$ cat config.mk
export PLATFORM = ihp-sg13g2
export DESIGN_NAME = cmos_pixel_packer_flat
export DESIGN_NICKNAME = d
export VERILOG_FILES = /design/src/rtl/cmos_pkg.sv /design/src/rtl/cmos_pixel_packer_if.sv /design/src/rtl/cmos_sync_edge.sv /design/src/rtl/cmos_pixel_packer.sv /design/src/flat_wrapper.sv
export SDC_FILE = /design/constraint.sdc
export NUM_CORES = 1
export LEC_CHECK = 0
export ABC_CLOCK_PERIOD_IN_PS = 2800
export BUFFER_PORTS_ARGS = -buffer_cell sg13g2_buf_2
export CAP_MARGIN = 20
export CORE_ASPECT_RATIO = 0.6
export CORE_UTILIZATION = 48
export DETAILED_ROUTE_END_ITERATION = 10
export PLACE_DENSITY = 0.66
export SLEW_MARGIN = 15
export SYNTH_ARGS = -nofsm -noshare
export SYNTH_HDL_FRONTEND = slang
export SYNTH_HIERARCHICAL = 1
export SYNTH_SLANG_ARGS = --single-unit
$ cat constraint.sdc
create_clock -name pclk -period 2.8 [get_ports pclk]
set_clock_uncertainty 0.15 [all_clocks]
set_input_delay 0.42 -clock pclk [delete_from_list [all_inputs] [get_ports pclk]]
set_output_delay 0.42 -clock pclk [all_outputs]
set_load 0.01 [all_outputs]
$ cat src/rtl/cmos_pkg.sv
// cmos_pkg: shared bytes-per-pixel constants and FSM state encoding for the DVP pixel packer
package cmos_pkg;
   localparam int BPP_MIN    = 1;
   localparam int BPP_MAX    = 4;
   localparam int BPP_RAW8   = 1;
   localparam int BPP_RGB565 = 2;
   localparam int BPP_YUV422 = 2;
   localparam int BPP_RGB888 = 3;
   typedef enum logic [1:0] {S_WAIT_FRAME, S_HBLANK, S_ACTIVE} state_t;
endpackage

$ cat src/rtl/cmos_pixel_packer_if.sv
// cmos_pixel_packer_if: pixel word bus from the packer towards the frame-buffer write FIFO
interface cmos_pixel_packer_if import cmos_pkg::*; #(
   parameter int BPP     = BPP_RGB565,
   parameter int COORD_W = 12
);
   logic               pix_vld_o;
   logic [8*BPP-1:0]   pix_data_o;
   logic [COORD_W-1:0] pix_x_o;
   logic [COORD_W-1:0] pix_y_o;
   logic               sof_o;
   logic               eol_o;
   modport master (output pix_vld_o, pix_data_o, pix_x_o, pix_y_o, sof_o, eol_o);
   modport slave  (input  pix_vld_o, pix_data_o, pix_x_o, pix_y_o, sof_o, eol_o);
endinterface

$ cat src/rtl/cmos_sync_edge.sv
// cmos_sync_edge: registers the DVP bus once and derives vs/de edge strobes from the registered copies
module cmos_sync_edge (
   input  logic       pclk,
   input  logic       rst_n,
   input  logic       vs_i,
   input  logic       de_i,
   input  logic [7:0] pdata_i,
   output logic       de_r,
   output logic [7:0] pd_r,
   output logic       vs_rise,
   output logic       de_rise,
   output logic       de_fall
);
   logic vs_r, vs_d, de_d;
   always_ff @(posedge pclk or negedge rst_n)
      if (!rst_n) {vs_r, vs_d, de_r, de_d, pd_r} <= '0;
      else {vs_r, vs_d, de_r, de_d, pd_r} <= {vs_i, vs_r, de_i, de_r, pdata_i};
   assign vs_rise = vs_r & ~vs_d;
   assign de_rise = de_r & ~de_d;
   assign de_fall = ~de_r & de_d;
endmodule

$ cat src/rtl/cmos_pixel_packer.sv
// cmos_pixel_packer: packs DVP bytes into BPP-byte pixels with coordinates, crop window and short-line detection
module cmos_pixel_packer import cmos_pkg::*; #(
   parameter int BPP     = BPP_RGB565,
   parameter int SWAP    = 0,
   parameter int COORD_W = 12,
   parameter int FCNT_W  = 8
) (
   input  logic                pclk,
   input  logic                rst_n,
   input  logic                vs_i,
   input  logic                de_i,
   input  logic [7:0]          pdata_i,
   input  logic [COORD_W-1:0]  crop_x0_i,
   input  logic [COORD_W-1:0]  crop_y0_i,
   input  logic [COORD_W-1:0]  crop_w_i,
   input  logic [COORD_W-1:0]  crop_h_i,
   output logic [FCNT_W-1:0]   frame_cnt_o,
   output logic                err_short_o,
   cmos_pixel_packer_if.master pix
);
   if (BPP < BPP_MIN || BPP > BPP_MAX) begin : g_bpp_chk
      $error("cmos_pixel_packer: BPP out of range");
   end
   localparam logic [COORD_W-1:0] COORD_MAX = '1;
   localparam logic [1:0]         LAST      = 2'(BPP - 1);
   state_t             state_q, state_d;
   logic               de_r, de_rise, de_fall, vs_rise;
   logic [7:0]         pd_r;
   logic [1:0]         idx_q, idx_eff;
   logic [COORD_W-1:0] col_q, row_q, dcol_q, drow_q, x0_q, y0_q, w_q, h_q;
   logic [COORD_W:0]   x_end, y_end;
   logic [8*BPP-1:0]   asm_q;
   logic               gather, complete, line_end, line_pix_q, done_q, sof_arm_q, keep, eol;

   cmos_sync_edge u_sync (
      .pclk(pclk), .rst_n(rst_n), .vs_i(vs_i), .de_i(de_i), .pdata_i(pdata_i),
      .de_r(de_r), .pd_r(pd_r), .vs_rise(vs_rise), .de_rise(de_rise), .de_fall(de_fall)
   );

   // the first byte of a line arrives with de_rise, while the FSM still reads S_HBLANK
   assign gather   = !vs_rise && de_r && (state_q == S_ACTIVE || (state_q == S_HBLANK && de_rise));
   assign idx_eff  = de_rise ? 2'd0 : idx_q;
   assign complete = gather && idx_eff == LAST;
   assign line_end = !vs_rise && state_q == S_ACTIVE && de_fall;

   always_comb
      state_d = vs_rise                              ? S_HBLANK :
                (state_q == S_HBLANK && de_rise)     ? S_ACTIVE :
                (state_q == S_ACTIVE && de_fall)     ? S_HBLANK : state_q;

   always_ff @(posedge pclk or negedge rst_n)
      if (!rst_n) state_q <= S_WAIT_FRAME;
      else state_q <= state_d;

   always_ff @(posedge pclk or negedge rst_n)
      if (!rst_n) begin
         {idx_q, col_q, row_q, dcol_q, drow_q, x0_q, y0_q, w_q, h_q} <= '0;
         {asm_q, line_pix_q, done_q, sof_arm_q, err_short_o, frame_cnt_o} <= '0;
      end else begin
         done_q      <= complete;
         err_short_o <= line_end && idx_q != 2'd0;
         for (int i = 0; i < BPP; i++)
            if (gather && idx_eff == 2'(i)) asm_q[(SWAP != 0 ? 8*i : 8*(BPP-1-i)) +: 8] <= pd_r;
         if (complete) begin
            dcol_q <= col_q;
            drow_q <= row_q;
         end
         if (vs_rise) begin
            {x0_q, y0_q, w_q, h_q} <= {crop_x0_i, crop_y0_i, crop_w_i, crop_h_i};
            {idx_q, col_q, row_q, line_pix_q} <= '0;
            sof_arm_q <= 1'b1;
            if (state_q != S_WAIT_FRAME) frame_cnt_o <= frame_cnt_o + 1'b1;
         end else begin
            if (done_q && keep) sof_arm_q <= 1'b0;
            if (gather) begin
               idx_q <= complete ? 2'd0 : idx_eff + 2'd1;
               if (complete) begin
                  line_pix_q <= 1'b1;
                  if (col_q != COORD_MAX) col_q <= col_q + 1'b1;
               end
            end else if (line_end) begin
               {idx_q, col_q, line_pix_q} <= '0;
               if (line_pix_q && row_q != COORD_MAX) row_q <= row_q + 1'b1;
            end
         end
      end

   // window ends carry one extra bit so x0+w never wraps
   assign x_end = {1'b0, x0_q} + {1'b0, w_q};
   assign y_end = {1'b0, y0_q} + {1'b0, h_q};
   assign keep  = dcol_q >= x0_q && (w_q == '0 || {1'b0, dcol_q} < x_end) &&
                  drow_q >= y0_q && (h_q == '0 || {1'b0, drow_q} < y_end);
   assign eol   = w_q != '0 && {1'b0, dcol_q} == x_end - 1'b1;

   always_ff @(posedge pclk or negedge rst_n)
      if (!rst_n) begin
         pix.pix_vld_o  <= 1'b0;
         pix.pix_data_o <= '0;
         pix.pix_x_o    <= '0;
         pix.pix_y_o    <= '0;
         pix.sof_o      <= 1'b0;
         pix.eol_o      <= 1'b0;
      end else begin
         pix.pix_vld_o <= done_q && keep;
         if (done_q && keep) begin
            pix.pix_data_o <= asm_q;
            pix.pix_x_o    <= dcol_q - x0_q;
            pix.pix_y_o    <= drow_q - y0_q;
            pix.sof_o      <= sof_arm_q;
            pix.eol_o      <= eol;
         end
      end
endmodule

$ cat src/flat_wrapper.sv
// flat-port wrapper written by rule: the top's interface ports become plain ports
module cmos_pixel_packer_flat import cmos_pkg::*;
#(
   parameter int BPP     = BPP_RGB565,
   parameter int SWAP    = 0,
   parameter int COORD_W = 12,
   parameter int FCNT_W  = 8
)
  (pclk, rst_n, vs_i, de_i, pdata_i, crop_x0_i, crop_y0_i, crop_w_i, crop_h_i, frame_cnt_o, err_short_o, pix_pix_vld_o, pix_pix_data_o, pix_pix_x_o, pix_pix_y_o, pix_sof_o, pix_eol_o);
  cmos_pixel_packer_if #(.BPP(BPP), .COORD_W(COORD_W)) pix_i ();
  input  logic pclk;
  input  logic rst_n;
  input  logic vs_i;
  input  logic de_i;
  input  logic [7:0] pdata_i;
  input  logic [COORD_W-1:0] crop_x0_i;
  input  logic [COORD_W-1:0] crop_y0_i;
  input  logic [COORD_W-1:0] crop_w_i;
  input  logic [COORD_W-1:0] crop_h_i;
  output logic [FCNT_W-1:0] frame_cnt_o;
  output logic err_short_o;
  output wire logic [$bits(pix_i.pix_vld_o)-1:0] pix_pix_vld_o;
  output wire logic [$bits(pix_i.pix_data_o)-1:0] pix_pix_data_o;
  output wire logic [$bits(pix_i.pix_x_o)-1:0] pix_pix_x_o;
  output wire logic [$bits(pix_i.pix_y_o)-1:0] pix_pix_y_o;
  output wire logic [$bits(pix_i.sof_o)-1:0] pix_sof_o;
  output wire logic [$bits(pix_i.eol_o)-1:0] pix_eol_o;
  assign pix_pix_vld_o = pix_i.pix_vld_o;
  assign pix_pix_data_o = pix_i.pix_data_o;
  assign pix_pix_x_o = pix_i.pix_x_o;
  assign pix_pix_y_o = pix_i.pix_y_o;
  assign pix_sof_o = pix_i.sof_o;
  assign pix_eol_o = pix_i.eol_o;
  cmos_pixel_packer #(.BPP(BPP), .SWAP(SWAP), .COORD_W(COORD_W), .FCNT_W(FCNT_W)) u_core (.pclk(pclk), .rst_n(rst_n), .vs_i(vs_i), .de_i(de_i), .pdata_i(pdata_i), .crop_x0_i(crop_x0_i), .crop_y0_i(crop_y0_i), .crop_w_i(crop_w_i), .crop_h_i(crop_h_i), .frame_cnt_o(frame_cnt_o), .err_short_o(err_short_o), .pix(pix_i));
endmodule
# After elaboration in Yosys (flattened, before gate mapping)

Cells that the tools add are included.

Register bits: 183
Input bits: 60

Bitwise logic cells: 6
Equality and inequality tests: 9
Muxes and demuxes: 23
Order comparisons: 4
Reduce and logical (&&, ||, !) cells: 34
$add $sub $neg: 9

Operator list:

| kind                    | count |
|---|---|
| $mux W12                | 9 |
| $add A12 B12 Y13        | 2 |
| $lt A12 B13 Y1          | 2 |
| $add A12 B1 Y12 const B | 2 |
| $ge A12 B12 Y1          | 2 |
| $logic_not A12 Y1       | 2 |
| $ne A12 B12 Y1 const B  | 2 |
| $sub A12 B12 Y12        | 2 |
| $mux W2                 | 8 |
| $logic_and A1 B1 Y1     | 15 |
| $eq A12 B13 Y1          | 1 |
| $sub A13 B1 Y13 const B | 1 |
| $reduce_bool A12 Y1     | 1 |
| $reduce_bool A2 Y1      | 5 |
| $add A8 B1 Y8 const B   | 1 |
| $mux W1                 | 6 |
| $ne A3 B2 Y1 const B    | 2 |
| $reduce_and A3 Y1       | 2 |
| $reduce_bool A3 Y1      | 2 |
| $eq A2 B1 Y1 const B    | 2 |
| $reduce_and A2 Y1       | 2 |
| $and A1 B1 Y1           | 3 |
| $logic_or A1 B1 Y1      | 3 |
| $not A1 Y1              | 3 |
| other kinds (5)         | 5 |

# Depth between registers and ports, before layout

Gate-level depths: netlist of run 1.

Depth in word-level cells: 9
Mapped depth: 18
Mapped depth without buffers: 13

# Cells and area by module

The synthesis of run 1 kept the hierarchy.

Modules (own cells, without submodules):

| module            | times used | area an instance (sq um) | cells an instance | sequential area each (sq um) |
|---|---|---|---|---|
| cmos_pixel_packer | 1          | 18239.7                  | 1096              | 8377.1 |
| cmos_sync_edge    | 1          | 615.1                    | 15                | 587.9 |

# Worst setup path before layout of run 1

No wires, ideal clock.

Path type: register -> register
Start: register u_core.x0_q[1]
End: register u_core/pix.eol_o (netlist name)
Required time: 2532 ps
Arrival: 2177 ps
Buffers on the path: 4
Slack: 355 ps
Stages on the path, launching flop included: 18
Setup time: 118 ps
Period minus slack after synthesis: 2445 ps
Cells stage by stage: dfrbpq_1 -> buf_16 -> nand2b_2 -> a221oi_1 -> o21ai_1 -> a21oi_2 -> a221oi_1 -> a221oi_1 -> o21ai_1 -> nand2_1 -> and2_2 -> buf_8 -> a221oi_1 -> nor4_2 -> nand4_1 -> buf_4 -> buf_16 -> mux2_1

Longest elaborated chain between the ends: 7
Elaborated cells on any way between the ends: 11
Those cells by class: add/sub (2); order compare (2); eq/ne (1); reduce/logical (6)

RTL lines:

| item                                                                     | line                    | text |
|---|---|---|
| start: declaration                                                       | cmos_pixel_packer.sv:30 | `logic [COORD_W-1:0] col_q, row_q, dcol_q, drow_q, x0_q, y0_q, w_q, h_q;` |
| start signal: assignment                                                 | cmos_pixel_packer.sv:69 | `{x0_q, y0_q, w_q, h_q} <= {crop_x0_i, crop_y0_i, crop_w_i, crop_h_i};` |
| parallel branches: the longest is 7 deep, another holds $add A12 B12 Y13 | n/a                     |  |

Several ways; the timed one is not identified.
A chain may end at the register's enable or synchronous reset.

# Worst setup path in the final report of run 1

Start: register u_core.h_q[1]
End: register u_core/pix.pix_data_o[5] (netlist name)

Longest elaborated chain between the ends: 5
Elaborated cells on any way between the ends: 6
Those cells by class: add/sub (1); order compare (1); reduce/logical (4)

RTL lines:

| item                     | line                     | text |
|---|---|---|
| start: declaration       | cmos_pixel_packer.sv:30  |  |
| start signal: assignment | cmos_pixel_packer.sv:69  |  |
| $add A12 B12 Y13         | cmos_pixel_packer.sv:90  | `assign y_end = {1'b0, y0_q} + {1'b0, h_q};` |
| $lt A12 B13 Y1           | cmos_pixel_packer.sv:92  | `drow_q >= y0_q && (h_q == '0 \|\| {1'b0, drow_q} < y_end);` |
| $logic_or A1 B1 Y1 (*)   | cmos_pixel_packer.sv:92  |  |
| $logic_and A1 B1 Y1 (*)  | cmos_pixel_packer.sv:92  |  |
| $logic_and A1 B1 Y1 (*)  | cmos_pixel_packer.sv:105 | `if (done_q && keep) begin` |

Mark *: on every way between the ends. The rest lies on a longest branch, timed or not.

==> flow_metrics.py, run 1 <==
metrics = {
    "run_status": {
        "outcome": "finished, violations left",
        "violations": "max-fanout violations",
    },
    "routing": {
        "ant_nets": 0,
        "dr.pass1.iters": 4,
        "dr_wl_metal4_um": 573,
        "drt-vias-per-instance": 6.22,
        "post_drt_wl_per_cell_um": 26.4,
        "drc_errors": 0,
        "wl_metal3_mm": 17.6,
        "drt_wl_total_mm": 34.8,
        "vias": 8210,
        "metal2_length_mm": 16.6,
        "first_iter_violations": 367,
    },
    "clock_tree": {
        "insertion_delay_ns": 0.37,
        "path_clk_slew_ns": 0.03,
        "tritoncts": "built",
        "cts_sinks": 183,
        "cts_made_buffers": 49,
        "cts_root_buf": "buf_8",
        "cts_buffer_depth": 3,
        "htreeDepth": 5,
    },
    "timing": {
        "setup_viol": 0,
        "drv_slew": 0,
        "timing.final.ws_setup_ns": 0.119,
        "drv_fanout": 1,
        "period_share_pct": 95.8,
        "fmax_mhz": 373,
        "rsz0062_at_grt": "true",
        "hold_viol_final": 0,
        "finalSetupTns_ns": 0,
        "worst_pin_slew_ns": 0.665,
        "slew_headroom_pct": 73.5,
        "fin_worst_hold_slack_ns": 0.0496,
        "min_period_ns": 2.68,
    },
    "run": {
        "maxCapViolations": 0,
    },
    "synth": {
        "synth.distinct_cells": 37,
        "syn_area_per_cell_um2": 17.0,
        "synth_fp_nets": 1171,
        "yosysSeqAreaShare_pct": 47.5,
        "synth_area_um2": 18900,
        "ys.flop_type": "dfrbpq_1",
        "ys_warn_count": 5,
        "ys_seq_elements": 183,
        "synthCells": 1111,
    },
    "global_routing": {
        "grt_max_degree": 17,
        "grt_pass1_vias": 8745,
        "grt_antenna_before_repair": 0,
        "grt_use_total_pct": 8.39,
        "gr-total-overflow": 0,
        "grt_pass1_wl_mm": 55.5,
    },
    "placed_design": {
        "hpwl_mm": 26.6,
        "place_congestion": 0.478,
        "pre_cts_ws_ns": -0.0255,
        "portBuffers": 111,
    },
    "pwr": {
        "ir_worst_vdd_mv": 4.35,
        "p_leak_nw": 1200,
        "seqPwrFrac_pct": 50.7,
        "clkPwrFrac_pct": 30.8,
        "swShare_pct": 22.7,
        "switchingPower_w": 0.00188,
        "intPower_w": 0.00639,
        "pwr-share-comb_pct": 18.5,
        "p_per_area_nw_per_um2": 381,
    },
    "worst_setup_path": {
        "reg2regPathDepth": 17,
        "worstSetupStartpointType": "flip-flop",
        "arrival_ns": 2.79,
        "worstPathMaxFanout": 8,
        "crit_required_ns": 2.91,
        "cp-startpoint": "u_core/h_q[1]",
        "r2r-start": "u_core/h_q[1]",
        "crit_path_end_kind": "flip-flop",
        "r2r-end": "u_core/pix.pix_data_o[5]",
        "cp-endpoint": "u_core/pix.pix_data_o[5]",
        "critPathKind": "reg -> reg",
        "reg2reg_setup_slack_ns": 0.12,
    },
    "floorplanning": {
        "die_h_um": 189,
        "ioPinCount": 112,
        "core_area_um2": 38600,
        "die_w_um": 291,
        "start_util_pct": 48.8,
        "well_tap_count": 0,
        "num_rows": 40,
        "dieArea_um2": 54800,
    },
    "cells_and_area": {
        "fillerInstances": 2082,
        "area_growth_pct": 15.3,
        "drive_above_1_share_pct": 14.8,
        "fin_nets": 1373,
        "n_antenna_cell": 0,
    },
    "min_path": {
        "min_path_type": "reg -> reg",
    },
}
-- power by group through the flow --
stage	Clock [W]	Sequential, W	Combinational (W)
2_1_floorplan	0	0.00409	0.00122
3_3_place_gp	0	0.00422	0.00143
3_5_place_dp	0	0.00422	0.00145
4_1_cts	0.00258	0.00419	0.00147
5_1_grt	0.00269	0.00423	0.00170
6_report	0.00255	0.00419	0.00153
-- metal layers --
metal | GRT usage (%) | share of wire (%)
Metal3 | 15.8 | 51
Metal4 | 0.0392 | 1.6
Metal5 | 0 | 0.0057
Metal2 | 17.9 | 48
-- cell type report --
class | instances | area (um^2) | area share (%)
clock inverter | 9 | 49.0 | 0.225
inverter | 46 | 250 | 1.15
clock buffer | 49 | 1500 | 6.92
sequential | 183 | 8970 | 41.3
timing repair buffer | 252 | 2310 | 10.6
multi-input combinational | 781 | 8660 | 39.8
-- cells in the final DEF, fill, tap and decap left out --
cell             n
dfrbpq_1       180
buf_2          121
buf_1          111
o21ai_1        108
mux2_1         108
nand2_1        101
xnor2_1         66
nor2_1          64
a21oi_1         64
inv_1           55
buf_8           37
nand3_1         29
nor3_1          27
xor2_1          27
and2_1          26
nor2b_1         23
a221oi_1        23
nand2b_1        22
buf_16          18
or2_1           17
a22oi_1         11
dlygate4sd3_1   10
a21o_1          10
nand4_1          9
or3_1            8
nor4_1           8
and3_1           6
a21oi_2          4
nand3b_1         4
or4_1            4
buf_4            4
and3_2           3
and4_1           3
dfrbpq_2         3
nor4_2           2
nor2_2           1
nand2b_2         1
nor2b_2          1
and2_2           1
-- Yosys cell counts, drive strengths merged, types with 17 or more instances --
cell type	count	area, um^2
nand3	29	263
a221oi	23	334
o21ai	108	980
nand2b	23	214
nor2	65	475
nor2b	24	221
xor2	27	392
a21oi	68	628
dfrbpq	183	8960
mux2	108	1960
inv	46	250
nand2	101	733
and2	27	247
buf	101	1000
nor3	27	245
or2	17	154
xnor2	66	958
-- worst min path at each step --
stage | from | end | slack, ns | cells after the start
after global placement | u_core/u_sync/vs_r | u_core/u_sync/vs_d | 0.05 | 0
final | u_core/u_sync/vs_r | u_core/u_sync/vs_d | 0.05 | 0
after detailed placement | u_core/u_sync/vs_r | u_core/u_sync/vs_d | 0.05 | 0
after global routing | crop_w_i[2] | u_core/w_q[2] | 0.03 | 3
after floorplan | u_core/u_sync/vs_r | u_core/u_sync/vs_d | 0.04 | 0
after CTS | crop_x0_i[6] | u_core/x0_q[6] | 0.03 | 3
-- worst max-delay path: stages, from the launching register on --
cell	delay, ns
dfrbpq_2	0.20
buf_8	0.08
xnor2_1	0.12
or3_1	0.15
a221oi_1	0.22
a21oi_1	0.12
or3_1	0.20
a22oi_1	0.13
nand3_1	0.13
a221oi_1	0.20
nor4_2	0.08
a21oi_1	0.10
or3_1	0.11
nand4_1	0.14
buf_2	0.13
buf_16	0.09
buf_8	0.09
mux2_1	0.13
-- flip-flops by register name, summed over array words and instances (netlist names), 2 cells and up --
signal	flops
u_core/frame_cnt_o	8
u_core/state_q	2
u_core/h_q	12
u_core/pix.pix_data_o	16
u_core/pix.pix_y_o	12
u_core/y0_q	12
u_core/col_q	12
u_core/pix.pix_x_o	12
u_core/dcol_q	12
u_core/asm_q	16
u_core/drow_q	12
u_core/idx_q	2
u_core/x0_q	12
u_core/u_sync/pd_r	8
u_core/row_q	12
u_core/w_q	12
-- per-stage QoR --
stage | std cells | power [W] | utilization, % | cell area (um^2)
after floorplan | 1111 | 0.00531 | - | 18900
after detailed placement | 1232 | 0.00567 | 51.0 | 19700
after global routing | 1320 | 0.00863 | 56.3 | 21700
after CTS | 1301 | 0.00824 | 55.5 | 21400
final | 1320 | 0.00827 | 56.3 | 21700
after global placement | 1232 | 0.00564 | 51.0 | 19700
-- timing repair --
action	4_1_cts	5_1_grt
hold buffers	10	0
hold endpoints to repair	10	0
pin swaps	1	26
setup buffers	1	19
gates resized for setup	1	30
setup endpoints to repair	23	44
-- cell families (layout without fill, tap and decap cells) --
| group | Yosys count | in the layout | synth area share [%] |
|---|---|---|---|
| simple gates | 360 | 360 | 16.6 |
| compound gates | 220 | 220 | 11.6 |
| flops | 183 | 183 | 47.5 |
| buf+inv | 147 | 356 | 6.65 |
| mux | 108 | 108 | 10.4 |
| xor+xnor | 93 | 93 | 7.16 |
(Power assumes the default switching activity.)
==> inputs of run 2 (changes only) <==
Settings changed: CORE_MARGIN set to 20, CORE_UTILIZATION 48 to 50, PLACE_DENSITY 0.66 to 0.69.
==> flow_metrics.py, run 2 (synthesis gave the netlist of run 1 again) <==
metrics = {
    "timing": {
        "hold_viol_final": 0,
        "drv_slew": 0,
        "setup_viol": 0,
        "fmax_mhz": 375,
        "timing.final.ws_setup_ns": 0.130,
        "min_period_ns": 2.67,
        "worst_pin_slew_ns": 0.656,
        "period_share_pct": 95.3,
        "fin_worst_hold_slack_ns": 0.0515,
        "slew_headroom_pct": 73.8,
        "drv_fanout": 1,
    },
    "clock_tree": {
        "cts_made_buffers": 49,
        "cts_sinks": 183,
        "path_clk_slew_ns": 0.03,
        "cts_root_buf": "buf_8",
        "htreeDepth": 5,
        "cts_buffer_depth": 3,
        "insertion_delay_ns": 0.38,
        "tritoncts": "built",
    },
    "global_routing": {
        "grt_pass1_vias": 8421,
        "grt_use_total_pct": 8.19,
        "grt_antenna_before_repair": 0,
        "gr-total-overflow": 0,
        "grt_pass1_wl_mm": 54.5,
        "grt_max_degree": 17,
    },
    "routing": {
        "drt-vias-per-instance": 6.17,
        "drc_errors": 0,
        "dr.pass1.iters": 4,
        "post_drt_wl_per_cell_um": 26.4,
        "vias": 8126,
        "drt_wl_total_mm": 34.8,
        "first_iter_violations": 345,
        "ant_nets": 0,
    },
    "placed_design": {
        "postPlaceCellArea_um2": 19700,
        "place_congestion": 0.500,
        "hpwl_mm": 26.4,
        "pre_cts_ws_ns": -0.127,
        "portBuffers": 111,
    },
    "worst_setup_path": {
        "crit_path_end_kind": "flip-flop",
        "arrival_ns": 2.78,
        "worstSetupStartpointType": "flip-flop",
        "path_buf_inv": 4,
        "critPathKind": "reg -> reg",
        "slowest_delay_ns": 0.21,
        "worstPathMaxFanout": 8,
        "cp_slowest_cell": "dfrbpq_2",
        "crit_required_ns": 2.91,
        "reg2reg_setup_slack_ns": 0.13,
        "crit_family": "compound AO/OA/AOI/OAI gates",
        "path_cells": "nand2b_2 -> a221oi_1 -> o21ai_1 -> a21oi_2 -> a221oi_1 -> a221oi_1 -> buf_2 -> o21ai_1 -> nand2_1 -> and2_2 -> a221oi_1 -> nor4_2 -> nand4_1 -> buf_1 -> buf_1 -> buf_1 -> mux2_1",
        "cp_common_cell": "a221oi_1",
    },
    "floorplanning": {
        "die_h_um": 190,
        "num_rows": 39,
        "start_util_pct": 51.1,
        "well_tap_count": 0,
        "core_area_um2": 36900,
        "ioPinCount": 112,
        "dieArea_um2": 55400,
        "die_w_um": 291,
    },
    "pwr": {
        "p_per_area_nw_per_um2": 382,
        "ir_worst_vdd_mv": 5.21,
        "p_leak_nw": 1100,
        "pwr-share-comb_pct": 18.5,
        "switchingPower_w": 0.00188,
        "intPower_w": 0.00640,
        "clkPwrFrac_pct": 30.7,
        "swShare_pct": 22.7,
        "seqPwrFrac_pct": 50.8,
    },
    "cells_and_area": {
        "layout_commonest_cell": "dfrbpq_1",
        "final_cell_mix": "dfrbpq_1, buf_2, buf_1",
        "final_area_um2": 21700,
        "area_growth_pct": 15.1,
        "drive_above_1_share_pct": 15.4,
        "top_regs": "u_core/asm_q: 16 flops, u_core/pix.pix_data_o: 16 flops",
        "n_antenna_cell": 0,
        "fin_nets": 1371,
    },
    "min_path": {
        "min_path_type": "reg -> reg",
    },
    "run_status": {
        "outcome": "finished, violations left",
        "violations": "max-fanout violations",
    },
    "run": {
        "maxCapViolations": 0,
    },
}
run 2: cell types whose count changed in the layout (fill, tap and decap cells not counted), moves of 2 or more:
cell,change
buf_1,-2
buf_16,-2
buf_2,+2
dfrbpq_1,-2
dfrbpq_2,+2
run 2: stage by stage:
step                      instances  power (W)  TNS, ns  util (%)
after global routing           1318    0.00862   -0.580      58.8
after CTS                      1298    0.00824        0      58.2
after floorplan                1111    0.00531        0         -
after global placement         1227    0.00562   -0.532      53.4
final                          1318    0.00828        0      58.8
after detailed placement       1227    0.00567    -4.21      53.4
run 2: worst paths after layout:
check,start,end,depth (start not counted)
setup reg to reg,u_core/x0_q[1],u_core/pix.pix_y_o[7],17
max in group asynchronous,rst_n,u_core/pix.pix_x_o[2],4
hold reg to reg,u_core/u_sync/vs_r,u_core/u_sync/vs_d,0
hold / removal,u_core/u_sync/vs_r,u_core/u_sync/vs_d,0
min in group asynchronous,rst_n,u_core/drow_q[10],2
setup / recovery,u_core/x0_q[1],u_core/pix.pix_y_o[7],17
run 2: what timing repair did:
item,in CTS,in global routing
setup buffers,3,20
hold buffers,10,0
pin swaps,2,33
resized for setup,0,24
endpoints found under the hold margin,10,0
endpoints found under the setup margin,44,44
run 2: area by class of cell:
cell class,instances,area [um^2]
fillers,1899,15200
flip-flops and latches,183,8970
multi-input cells,781,8690
repair buffers,250,2230
clock buffers,49,1500
inverters,46,250
clock inverters,9,49.0
run 2: power by group through the flow:
stage	Clock, W	Combinational, W	Sequential [W]
global route	0.00269	0.00169	0.00424
finish	0.00254	0.00153	0.00420
floorplan	0	0.00122	0.00409
detailed placement	0	0.00144	0.00423
global placement	0	0.00140	0.00421
CTS	0.00257	0.00147	0.00420
run 2: layer usage:
metal / vias up / global-route usage (%) / routed length (um)
Metal4: 0 / 0.0236 / 440
Metal1: 4337 / - / -
Metal3: 102 / 14.5 / 16800
Metal5: - / 0 / 0
Metal2: 3687 / 18.6 / 17600
==> inputs of run 3 (changes only) <==
Settings changed: CORE_UTILIZATION 50 to 42, PLACE_DENSITY 0.69 to 0.59.
==> flow_metrics.py, run 3 (synthesis gave the netlist of run 1 again) <==
metrics = {
    "run_status": {
        "outcome": "finished, violations left",
        "violations": "max-fanout violations",
    },
    "placed_design": {
        "place_congestion": 0.498,
        "hpwl_mm": 27.5,
        "portBuffers": 111,
        "pre_cts_ws_ns": 0.0597,
    },
    "cells_and_area": {
        "n_antenna_cell": 0,
        "fin_nets": 1365,
        "final_cell_mix": "dfrbpq_1, buf_2, o21ai_1, mux2_1, buf_1",
        "fillerInstances": 2466,
        "layout_commonest_cell": "dfrbpq_1",
        "area_growth_pct": 14.5,
        "top_regs": "u_core/asm_q: 16 flops, u_core/pix.pix_data_o: 16 flops",
        "drive_above_1_share_pct": 14.6,
    },
    "worst_setup_path": {
        "worstPathMaxFanout": 8,
        "r2r-start": "u_core/x0_q[1]",
        "crit_path_end_kind": "flip-flop",
        "reg2reg_setup_slack_ns": 0.16,
        "worstSetupStartpointType": "flip-flop",
        "critPathKind": "reg -> reg",
        "r2r-end": "u_core/pix.pix_data_o[9]",
        "reg2regPathDepth": 15,
        "crit_required_ns": 2.90,
        "arrival_ns": 2.74,
    },
    "timing": {
        "timing.final.ws_setup_ns": 0.159,
        "drv_fanout": 1,
        "period_share_pct": 94.3,
        "hold_viol_final": 0,
        "min_period_ns": 2.64,
        "drv_slew": 0,
        "setup_viol": 0,
        "slew_headroom_pct": 72.4,
        "finalSetupTns_ns": 0,
        "worst_pin_slew_ns": 0.693,
        "fmax_mhz": 379,
    },
    "floorplanning": {
        "well_tap_count": 0,
        "num_rows": 42,
        "ioPinCount": 112,
        "die_w_um": 314,
        "core_area_um2": 43400,
        "dieArea_um2": 64000,
        "start_util_pct": 43.5,
        "die_h_um": 204,
    },
    "pwr": {
        "p_per_area_nw_per_um2": 382,
        "intPower_w": 0.00639,
        "p_leak_nw": 1500,
        "swShare_pct": 22.6,
        "pwr-share-comb_pct": 18.4,
        "switchingPower_w": 0.00187,
        "clkPwrFrac_pct": 30.8,
        "ir_worst_vdd_mv": 10.8,
        "seqPwrFrac_pct": 50.9,
    },
    "clock_tree": {
        "cts_buffer_depth": 3,
        "cts_root_buf": "buf_8",
        "tritoncts": "built",
        "cts_sinks": 183,
        "cts_made_buffers": 49,
        "htreeDepth": 5,
        "path_clk_slew_ns": 0.03,
        "insertion_delay_ns": 0.38,
    },
    "routing": {
        "vias": 8092,
        "post_drt_wl_per_cell_um": 27.2,
        "wl_metal3_mm": 18.7,
        "first_iter_violations": 290,
        "metal2_length_mm": 16.6,
        "dr_wl_metal4_um": 356,
        "drt-vias-per-instance": 6.17,
        "ant_nets": 0,
        "dr.pass1.iters": 4,
        "drc_errors": 0,
        "drt_wl_total_mm": 35.7,
    },
    "global_routing": {
        "grt_antenna_before_repair": 0,
        "grt_pass1_wl_mm": 55.4,
        "grt_pass1_vias": 8571,
        "grt_max_degree": 17,
        "grt_use_total_pct": 7.25,
        "gr-total-overflow": 0,
    },
    "min_path": {
        "holdPathEnd": "u_core/u_sync/vs_d",
        "hold-path-cell-count": 0,
        "min_path_type": "reg -> reg",
        "min-delay-start": "u_core/u_sync/vs_r",
    },
    "run": {
        "maxCapViolations": 0,
    },
}
run 3: power by group through the flow:
stage          clock [W]  sequential, W  combinational (W)
3_5_place_dp           0        0.00423            0.00145
6_report         0.00254        0.00420            0.00152
4_1_cts          0.00258        0.00420            0.00147
2_1_floorplan          0        0.00409            0.00122
5_1_grt          0.00269        0.00424            0.00168
3_3_place_gp           0        0.00422            0.00143
run 3: cell type report:
class / instances / area [um^2] / area share, %
Inverter: 46 / 250 / 1.16
Clock inverter: 9 / 49.0 / 0.227
Timing Repair Buffer: 244 / 2170 / 10.0
Clock buffer: 49 / 1500 / 6.96
Multi-Input combinational cell: 781 / 8650 / 40.1
Sequential cell: 183 / 8970 / 41.5
run 3: how the worst max path moves through the flow:
| stage | from | endpoint | slack, ns | cells past startpoint |
|---|---|---|---|---|
| 2_1_floorplan | u_core/x0_q[1] | u_core/pix.eol_o | 0.35 | 17 |
| 3_3_place_gp | u_core/y0_q[0] | u_core/pix.pix_data_o[11] | 0.11 | 16 |
| 3_5_place_dp | u_core/y0_q[0] | u_core/pix.pix_data_o[0] | 0.06 | 16 |
| 4_1_cts | u_core/y0_q[0] | u_core/pix.pix_data_o[9] | 0.02 | 16 |
| 5_1_grt | u_core/x0_q[2] | u_core/pix.pix_data_o[9] | -0.03 | 16 |
| 6_report | u_core/x0_q[1] | u_core/pix.pix_data_o[9] | 0.16 | 15 |
run 3: worst max-delay path: stages, from the launching register on:
cell,delay [ns]
dfrbpq_2,0.20
nand2b_2,0.12
a221oi_1,0.22
o21ai_1,0.12
a21oi_2,0.12
a221oi_1,0.13
a221oi_1,0.26
o21ai_1,0.14
nand2_1,0.06
and2_2,0.13
a221oi_1,0.12
nor4_2,0.11
nand4_1,0.23
buf_8,0.15
buf_4,0.11
mux2_1,0.14
run 3: per-layer routing:
layer   share of wire (%)  track usage (%)
Metal2                 47             14.9
Metal3                 52             14.1
Metal4                1.0                0
Metal5              0.050                0
run 3: through the flow:
step	instance area, um^2	power [W]	hold WS, ns	std cells	utilization [%]
after floorplan	18900	0.00531	0.0411	1111	-
after detailed placement	19700	0.00567	0.0591	1225	45.4
final	21600	0.00826	0.0581	1312	49.8
after CTS	21400	0.00825	0.0354	1293	49.4
after global placement	19700	0.00565	0.0574	1225	45.4
after global routing	21600	0.00860	0.0322	1312	49.8
run 3: timing repair:
| action | 4_1_cts | 5_1_grt |
|---|---|---|
| gates resized for setup | 0 | 12 |
| endpoints found under the hold margin | 10 | 0 |
| hold buffers | 10 | 0 |
| setup buffers | 0 | 19 |
| setup endpoints to repair | 0 | 44 |
